File: src/rtl/uart_bus_bridge.sv
// uart_bus_bridge: serial-to-bus debug bridge.
// Decodes host command frames arriving byte by byte from a UART receiver,
// issues one 32-bit read or write on an ibex-style data bus, and returns a
// status byte (plus read data, LSB first) through a UART transmitter.
//   Frames (multi-byte fields LSB first):
//     write: CMD_WRITE A0 A1 A2 A3 D0 D1 D2 D3   -> 'K' or 'E'
//     read : CMD_READ  A0 A1 A2 A3               -> 'K' R0 R1 R2 R3, or 'E'
//     other opcode                               -> '?'
// Ports:
//   clk, rst_n                     clock, asynchronous active-low reset
//   rx_data, rx_data_valid         received byte + one-cycle strobe
//   tx_data, tx_data_valid,tx_busy byte to transmitter, one-cycle strobe, busy
//   bus_req/gnt/rvalid/err         bus handshake (single outstanding access)
//   bus_we/be/addr/wdata/rdata     bus request fields and read data
//   busy                           high whenever the bridge is not idle
module uart_bus_bridge #(
  parameter int          TIMEOUT_CYCLES = 1000000,
  parameter logic [7:0]  CMD_WRITE      = 8'h57,
  parameter logic [7:0]  CMD_READ       = 8'h52
) (
  input  logic        clk,
  input  logic        rst_n,
  input  logic [7:0]  rx_data,
  input  logic        rx_data_valid,
  output logic [7:0]  tx_data,
  output logic        tx_data_valid,
  input  logic        tx_busy,
  output logic        bus_req,
  input  logic        bus_gnt,
  input  logic        bus_rvalid,
  input  logic        bus_err,
  output logic        bus_we,
  output logic [3:0]  bus_be,
  output logic [31:0] bus_addr,
  output logic [31:0] bus_wdata,
  input  logic [31:0] bus_rdata,
  output logic        busy
);

  typedef enum logic [2:0] {
    ST_IDLE          = 3'd0,
    ST_GET_ADDR      = 3'd1,
    ST_GET_DATA      = 3'd2,
    ST_BUS_REQ       = 3'd3,
    ST_BUS_WAIT      = 3'd4,
    ST_TX_LOAD       = 3'd5,
    ST_TX_WAIT_START = 3'd6,
    ST_TX_WAIT_DONE  = 3'd7
  } state_t;

  // Last idle count before abort: abort fires in the TIMEOUT_CYCLES-th idle cycle.
  localparam logic [31:0] TMO_LAST = 32'(TIMEOUT_CYCLES - 1);

  state_t      state_r;
  logic        we_r;
  logic [1:0]  cnt_r;
  logic [31:2] addr_r;       // A0[1:0] is never needed: the bus address is word aligned
  logic [23:0] wdata_r;      // D3 goes straight to bus_wdata when the request launches
  logic [39:0] resp_r;       // response bytes, byte 0 transmitted first
  logic [2:0]  resp_idx_r;
  logic [2:0]  resp_last_r;
  logic [31:0] tmo_r;

  // Command FSM, bus initiator, transmit sequencer and idle timeout.
  always_ff @(posedge clk or negedge rst_n) begin
    if (!rst_n) begin
      state_r       <= ST_IDLE;
      we_r          <= 1'b0;
      cnt_r         <= 2'd0;
      addr_r        <= 30'd0;
      wdata_r       <= 24'd0;
      resp_r        <= 40'd0;
      resp_idx_r    <= 3'd0;
      resp_last_r   <= 3'd0;
      tmo_r         <= 32'd0;
      tx_data       <= 8'd0;
      tx_data_valid <= 1'b0;
      bus_req       <= 1'b0;
      bus_we        <= 1'b0;
      bus_be        <= 4'h0;
      bus_addr      <= 32'd0;
      bus_wdata     <= 32'd0;
      busy          <= 1'b0;
    end else begin
      tx_data_valid <= 1'b0;
      if (state_r == ST_IDLE) begin
        tmo_r <= 32'd0;
      end else begin
        tmo_r <= tmo_r + 32'd1;
      end

      // A request that has not been granted must not be withdrawn, so
      // BUS_REQ is exempt from the abort; every later wait can time out.
      if ((state_r != ST_IDLE) && (state_r != ST_BUS_REQ) && (tmo_r == TMO_LAST)) begin
        state_r <= ST_IDLE;
        busy    <= 1'b0;
        bus_req <= 1'b0;
        bus_be  <= 4'h0;
        cnt_r   <= 2'd0;
        tmo_r   <= 32'd0;
      end else begin
        case (state_r)
          ST_IDLE: begin
            if (rx_data_valid) begin
              busy  <= 1'b1;
              cnt_r <= 2'd0;
              tmo_r <= 32'd0;
              if ((rx_data == CMD_WRITE) || (rx_data == CMD_READ)) begin
                we_r    <= (rx_data == CMD_WRITE);
                state_r <= ST_GET_ADDR;
              end else begin
                resp_r      <= {32'd0, 8'h3F};
                resp_idx_r  <= 3'd0;
                resp_last_r <= 3'd0;
                state_r     <= ST_TX_LOAD;
              end
            end
          end

          ST_GET_ADDR: begin
            if (rx_data_valid) begin
              tmo_r <= 32'd0;
              cnt_r <= cnt_r + 2'd1;
              case (cnt_r)
                2'd0:    addr_r[7:2]   <= rx_data[7:2];
                2'd1:    addr_r[15:8]  <= rx_data;
                2'd2:    addr_r[23:16] <= rx_data;
                default: addr_r[31:24] <= rx_data;
              endcase
              if (cnt_r == 2'd3) begin
                if (we_r) begin
                  state_r <= ST_GET_DATA;
                end else begin
                  // A3 is still in flight to addr_r, so take it from rx_data.
                  bus_addr <= {rx_data, addr_r[23:2], 2'b00};
                  bus_we   <= 1'b0;
                  bus_be   <= 4'hF;
                  bus_req  <= 1'b1;
                  state_r  <= ST_BUS_REQ;
                end
              end
            end
          end

          ST_GET_DATA: begin
            if (rx_data_valid) begin
              tmo_r <= 32'd0;
              cnt_r <= cnt_r + 2'd1;
              case (cnt_r)
                2'd0:    wdata_r[7:0]   <= rx_data;
                2'd1:    wdata_r[15:8]  <= rx_data;
                2'd2:    wdata_r[23:16] <= rx_data;
                default: wdata_r        <= wdata_r;
              endcase
              if (cnt_r == 2'd3) begin
                bus_addr  <= {addr_r, 2'b00};
                bus_wdata <= {rx_data, wdata_r};
                bus_we    <= 1'b1;
                bus_be    <= 4'hF;
                bus_req   <= 1'b1;
                state_r   <= ST_BUS_REQ;
              end
            end
          end

          ST_BUS_REQ: begin
            if (bus_gnt) begin
              bus_req <= 1'b0;
              bus_be  <= 4'h0;
              tmo_r   <= 32'd0;
              state_r <= ST_BUS_WAIT;
            end
          end

          ST_BUS_WAIT: begin
            if (bus_rvalid) begin
              tmo_r      <= 32'd0;
              resp_idx_r <= 3'd0;
              if (bus_err) begin
                resp_r      <= {32'd0, 8'h45};
                resp_last_r <= 3'd0;
              end else if (we_r) begin
                resp_r      <= {32'd0, 8'h4B};
                resp_last_r <= 3'd0;
              end else begin
                resp_r      <= {bus_rdata, 8'h4B};
                resp_last_r <= 3'd4;
              end
              state_r <= ST_TX_LOAD;
            end
          end

          ST_TX_LOAD: begin
            if (!tx_busy) begin
              tx_data       <= resp_r[{resp_idx_r, 3'b000} +: 8];
              tx_data_valid <= 1'b1;
              tmo_r         <= 32'd0;
              state_r       <= ST_TX_WAIT_START;
            end
          end

          ST_TX_WAIT_START: begin
            if (tx_busy) begin
              tmo_r   <= 32'd0;
              state_r <= ST_TX_WAIT_DONE;
            end
          end

          ST_TX_WAIT_DONE: begin
            if (!tx_busy) begin
              tmo_r <= 32'd0;
              if (resp_idx_r == resp_last_r) begin
                busy    <= 1'b0;
                state_r <= ST_IDLE;
              end else begin
                resp_idx_r <= resp_idx_r + 3'd1;
                state_r    <= ST_TX_LOAD;
              end
            end
          end

          default: begin
            busy    <= 1'b0;
            bus_req <= 1'b0;
            bus_be  <= 4'h0;
            state_r <= ST_IDLE;
          end
        endcase
      end
    end
  end

endmodule

File: config.mk
export PLATFORM = ihp-sg13g2
export DESIGN_NAME = uart_bus_bridge
export DESIGN_NICKNAME = d
export VERILOG_FILES = /design/src/rtl/uart_bus_bridge.sv
export SDC_FILE = /design/constraint.sdc
export NUM_CORES = 1
export LEC_CHECK = 0
export ABC_AREA = 1
export BUFFER_PORTS_ARGS = -buffer_cell sg13g2_buf_2
export CAP_MARGIN = 20
export CORE_ASPECT_RATIO = 0.5
export CORE_UTILIZATION = 42
export DETAILED_ROUTE_END_ITERATION = 6
export GPL_ROUTABILITY_DRIVEN = 0
export PLACE_DENSITY = 0.59
export RECOVER_POWER = 100
export SYNTH_ARGS = -nofsm -noshare
export SYNTH_HDL_FRONTEND = slang
export SYNTH_SLANG_ARGS = --single-unit
File: constraint.sdc
create_clock -name clk -period 2.9 [get_ports clk]
set_clock_uncertainty 0.15 [all_clocks]
set_input_delay 0.87 -clock clk [delete_from_list [all_inputs] [get_ports clk]]
set_output_delay 0.87 -clock clk [all_outputs]
set_load 0.02 [all_outputs]
---- After elaboration in Yosys (flattened, before gate mapping) ----
Index checks and enable logic that the tools add are counted.
cells by class
  add/subtract/negate cells ............... 3
  multiply operators ...................... 0
  div/mod/pow operators ................... 0
  $lt $le $gt $ge ......................... 0
  equality and inequality tests ........... 38
  shift-type cells ........................ 1
  mux-type cells .......................... 77
  bitwise operators ....................... 3
  reduce and logical (&&, ||, !) cells .... 33
operators by type and width
  cell                   number
  $mux 32                12
  $mux 40                5
  $pmux 32 s5            1
  $pmux 40 s2            1
  $pmux 32 s2            1
  $mux 3                 21
  $reduce_and 4->1       10
  $shiftx 40x7->8        1
  $ne 3x3->1 const B     11
  $add 32x1->32 const B  1
  $eq 32x20->1 const B   1
  $mux 4                 7
  $pmux 3 s8             1
  $reduce_and 7->1       3
  $ne 2x2->1 const B     10
  $mux 1                 18
  $eq 8x7->1 const B     2
  $eq 3x3->1 const B     4
  $pmux 4 s3             1
  $reduce_bool 3->1      4
  $reduce_and 10->1      1
  $pmux 3 s3             1
  $eq 3x2->1 const B     2
  $mux 2                 3
  other kinds (23)       33
storage, ports and cells
  bits in registers ....................... 218
  bits in latches ......................... 0
  bits in writable memories ............... 0
  bits in read-only memories .............. 0
  output and inout bits ................... 80
  memories ................................ 0

---- Longest topological paths before layout ----
  depth after elaboration ................. 6
  mapped depth ............................ 17

---- Worst setup path after synthesis ----
OpenSTA, ideal clock, no wires.
  kind .................................... input to register
  start ................................... input rx_data[6]
  end ..................................... register resp_r[3]
  setup time .............................. 0.117 ns
  data arrival time ....................... 2.103 ns
  data required time ...................... 2.633 ns
  slack ................................... 0.530 ns
  stages on the path ...................... 12
  buffers on the path ..................... 4
  cells stage by stage .................... buf_1 inv_1 nor4_1 nand3_1 a21oi_1 and2_1 nor2_1 nand3_1 buf_1 buf_1 buf_1 a21o_1
between the ends
  longest elaborated chain between the ends .. 4
  elaborated cells on any way between the ends .. 5
  classes of those cells .................. eq/ne (3); reduce/logical (2)
ends and longest elaborated chain
  what                                 RTL line  RTL
  start: declaration                   23        input logic [7:0] rx_data,
  $eq 8x7->1                           108       if ((rx_data == CMD_WRITE) || (rx_data == CMD_READ)) begin
  $logic_or 1x1->1 *                   108
  $ne 2x2->1 (no source line) *        n/a
  $reduce_and 5->1 (no source line) *  n/a
  end signal: assignment               112       resp_r <= {32'd0, 8'h3F};
  end signal: assignment               180       resp_r <= {32'd0, 8'h45};
  end signal: assignment               183       resp_r <= {32'd0, 8'h4B};
  end: declaration                     59        logic [39:0] resp_r;
Mark *: on every way between the ends. The rest lies on a longest branch, timed or not.
A chain may end at the register's enable or synchronous reset.

---- Final worst setup path ----
  start ................................... input rx_data[1]
  end ..................................... register resp_r[34]
The elaborated chain is that of the path after synthesis.

==> impl_results.html <==
<table>
<tr><th>Metric</th><th>Value</th></tr>
<tr><th colspan="2">CTS</th></tr>
<tr><td>Root Buffer</td><td>buf_16</td></tr>
<tr><td>Number of sinks on the clock net</td><td>207</td></tr>
<tr><td>Number of buffers created by CTS</td><td>31</td></tr>
<tr><td>Number of levels in the clock H-tree</td><td>2</td></tr>
<tr><td>Clock Path Buffers</td><td>3</td></tr>
<tr><td>Post-CTS sizing</td><td>0</td></tr>
<tr><td>Number of post-CTS setup repair buffers</td><td>0</td></tr>
<tr><td>TritonCTS clock tree</td><td>done</td></tr>
<tr><td>Worst-Skew Late Latency</td><td>0.24 ns</td></tr>
<tr><td>Hold buffer count at cts</td><td>0</td></tr>
<tr><td>Reg clk slew, reported paths</td><td>0.02 ns</td></tr>
<tr><th colspan="2">Placed design</th></tr>
<tr><td>Port bufs</td><td>124</td></tr>
<tr><td>HPWL Detailed</td><td>24600 µm</td></tr>
<tr><th colspan="2">STA</th></tr>
<tr><td>Sum of negative setup slack</td><td>0 ns</td></tr>
<tr><td>Final Hold Viols</td><td>0</td></tr>
<tr><td>Worst slack on hold paths</td><td>0.122 ns</td></tr>
<tr><td>Number of max-fanout violations in the final report</td><td>0</td></tr>
<tr><td>Final worst path period need</td><td>2.62 ns</td></tr>
<tr><td>Worst-Margin Slew</td><td>0.488 ns</td></tr>
<tr><td>Rel. slew slack</td><td>0.805</td></tr>
<tr><td>Setup violators final</td><td>0</td></tr>
<tr><td>Achievable frequency</td><td>381 MHz</td></tr>
<tr><td>Fraction of the cycle the final worst path needs</td><td>0.904</td></tr>
<tr><td>Unrepaired setup endpoints after global routing</td><td>no</td></tr>
<tr><td>Slew Limit Fails</td><td>0</td></tr>
<tr><th colspan="2">Power</th></tr>
<tr><td>Clk pwr share</td><td>0.248</td></tr>
<tr><td>Switching power as a share of total power</td><td>0.244</td></tr>
<tr><td>Part of the total power dissipated in sequential elements</td><td>0.553</td></tr>
<tr><td>Internal Dissipation</td><td>7580 µW</td></tr>
<tr><td>Power share of the combinational group</td><td>0.199</td></tr>
<tr><td>Net load switching power</td><td>2450 µW</td></tr>
<tr><td>Power density relative to cell area</td><td>518 mW/mm²</td></tr>
<tr><td>Maximum vdd drop</td><td>8.20 mV</td></tr>
<tr><td>Lkg Pwr</td><td>1.28 µW</td></tr>
<tr><th colspan="2">Global routing</th></tr>
<tr><td>All-layer global routing usage</td><td>0.0737</td></tr>
<tr><td>Maximum number of pins on one net before global-route repair</td><td>9</td></tr>
<tr><td>Vias in the first global route</td><td>7567</td></tr>
<tr><td>Initial antenna violation count</td><td>0</td></tr>
<tr><td>First-pass GRT wire length</td><td>49700 µm</td></tr>
<tr><td>Global route total overflow</td><td>0</td></tr>
<tr><th colspan="2">Logic synthesis</th></tr>
<tr><td>Synthesized instance count</td><td>1024</td></tr>
<tr><td>Mean instance size in the synthesized netlist</td><td>16.3 µm²</td></tr>
<tr><td>Warnings, synthesis</td><td>1</td></tr>
<tr><td>Sequential share of the synthesized area</td><td>0.609</td></tr>
<tr><td>Post-synthesis cell type count</td><td>25</td></tr>
<tr><td>Summed instance area of the synthesized netlist</td><td>0.0167 mm²</td></tr>
<tr><td>Seq cells post-synth</td><td>207</td></tr>
<tr><th colspan="2">Critical path</th></tr>
<tr><td>Data arrival time of the critical path</td><td>2.59 ns</td></tr>
<tr><td>Max FO, Critical Path</td><td>8</td></tr>
<tr><td>Startpoint type of the worst setup path</td><td>primary input</td></tr>
<tr><td>Required time of the critical path</td><td>2.87 ns</td></tr>
<tr><td>Critical path class</td><td>in2reg</td></tr>
<tr><td>Setup crit end kind</td><td>flip-flop</td></tr>
<tr><th colspan="2">Final layout</th></tr>
<tr><td>Antenna Cells</td><td>0</td></tr>
<tr><td>Final-stage net count</td><td>1271</td></tr>
<tr><td>Top library cells by usage in the layout, fill and taps aside</td><td>dfrbpq_1, nand2_1, buf_1</td></tr>
<tr><td>Area Growth Syn to Fin</td><td>16.4%</td></tr>
<tr><td>Filler Cell Count</td><td>2205</td></tr>
<tr><td>Most common library cell in the layout ignoring fill and taps</td><td>dfrbpq_1</td></tr>
<tr><td>Proportion of layout cells with a drive suffix above 1</td><td>0.0645</td></tr>
<tr><th colspan="2">Detailed routing</th></tr>
<tr><td># DRC</td><td>0</td></tr>
<tr><td>Number of DRC violations after detailed-routing iteration 0</td><td>316</td></tr>
<tr><td>Number of nets with antenna violations after routing</td><td>0</td></tr>
<tr><td>Wirelength per Cell</td><td>25.8 µm</td></tr>
<tr><td>Detailed-router iteration count before antenna repair</td><td>4</td></tr>
<tr><td>Sum of routed wire length over all layers</td><td>31600 µm</td></tr>
<tr><td>Via density per instance</td><td>5.90</td></tr>
<tr><td>Via count of the routed design</td><td>7222</td></tr>
<tr><th colspan="2">Floorplan</th></tr>
<tr><td>Die Ht</td><td>176 µm</td></tr>
<tr><td>Die ar.</td><td>0.0557 mm²</td></tr>
<tr><td>Tap cells</td><td>0</td></tr>
<tr><td>Area of the placeable core</td><td>0.0383 mm²</td></tr>
<tr><td>Die outline width</td><td>317 µm</td></tr>
<tr><td>Core Rows</td><td>36</td></tr>
<tr><td>Number of top-level pins</td><td>127</td></tr>
<tr><td>Initial core utilization</td><td>0.435</td></tr>
<tr><th colspan="2">Worst hold path</th></tr>
<tr><td>Path type of the worst min-delay path</td><td>reg2reg</td></tr>
<tr><th colspan="2">Job</th></tr>
<tr><td>Count of max-cap constraint violations</td><td>0</td></tr>
<tr><th colspan="2">Status</th></tr>
<tr><td>Outcome</td><td>completed</td></tr>
</table>
-- routing by layer --
metal / vias to the layer above / GRT usage / wire length (µm)
Metal5: - / 0 / 0
Metal4: 0 / 0 / 364
Metal3: 88 / 0.117 / 13600
Metal2: 3267 / 0.183 / 17600
Metal1: 3867 / - / -
-- power by group through the flow --
stage	Clock (µW)	Combinational, µW	Sequential (µW)
6_report	2490	2000	5550
5_1_grt	2610	2260	5620
4_1_cts	2520	2140	5570
3_5_place_dp	0	2120	5600
3_3_place_gp	0	2090	5580
2_1_floorplan	0	1100	5750
-- Yosys cell counts, drive strengths merged --
library cell    n  area (µm²)
buf            60         452
tielo           1        7.26
nand3b          2        25.4
a221oi          4        58.1
o21ai         175        1590
and2            1        9.07
inv           155         844
nor2b           4        36.3
nand2         187        1360
nor2           77         559
a21oi          30         272
nor3           45         466
nor4            8        87.1
nand2b          3        27.2
nand3          31         281
and3            1        12.7
a21o            8         102
nand4          11         120
mux2            8         145
a22oi           6        65.1
dfrbpq        207       10100
-- flip-flops by register name, indices dropped and copies added, names as in the netlist, 3 cells and up --
name        cells
addr_r         30
bus_addr       30
bus_wdata      32
resp_idx_r      3
resp_r         37
state_r         3
tmo_r          32
tx_data         8
wdata_r        24
-- area by class of cell --
cell class                      instances  area (µm²)  share of cell area
Inverter                              155         844              0.0435
Clock inverter                          1        5.44            0.000281
Sequential cell                       207       10100               0.523
Clock buffer                           33        1500              0.0772
Multi-Input combinational cell        601        5170               0.267
Tie cell                                2        14.5            0.000749
Timing Repair Buffer                  226        1720              0.0887
-- logic make-up after synthesis --
logic type / synth area share
other cells: 0.000436
mux: 0.00871
compound gates: 0.125
simple gates: 0.179
flops: 0.609
buf+inv: 0.0778
-- path summary, 6_finish.rpt --
check | start | endpoint | slack, ns | cells after the start
worst min register to register | tmo_r[0] | tmo_r[0] | 0.12 | 1
worst max register to register | tmo_r[0] | bus_wdata[14] | 0.46 | 16
worst min-delay path | tmo_r[0] | tmo_r[0] | 0.12 | 1
max in group asynchronous | rst_n | tx_data[1] | 0.93 | 5
worst max-delay path | rx_data[1] | resp_r[34] | 0.28 | 13
min in group asynchronous | rst_n | tmo_r[30] | 1.02 | 2
-- through the flow --
stage / utilization / instances / instance area, µm² / power (µW) / worst slack (ns)
final: 0.507 / 1225 / 19400 / 10000 / 0.277
after global routing: 0.507 / 1225 / 19400 / 10500 / 0.126
after CTS: 0.512 / 1225 / 19600 / 10200 / 0.452
after detailed placement: 0.473 / 1191 / 18100 / 7720 / 0.197
after global placement: 0.473 / 1191 / 18100 / 7670 / 0.220
after floorplan: - / 1025 / 16700 / 6850 / 0.530
-- critical path, stage by stage --
cell     delay [ns]
buf_1          0.20
inv_1          0.09
nor4_1         0.15
nand3_1        0.19
a21oi_1        0.15
and2_1         0.14
nor2_1         0.04
nand3_1        0.08
buf_1          0.18
buf_1          0.18
buf_1          0.18
nand2_1        0.09
o21ai_1        0.04
(Power assumes the default switching activity.)
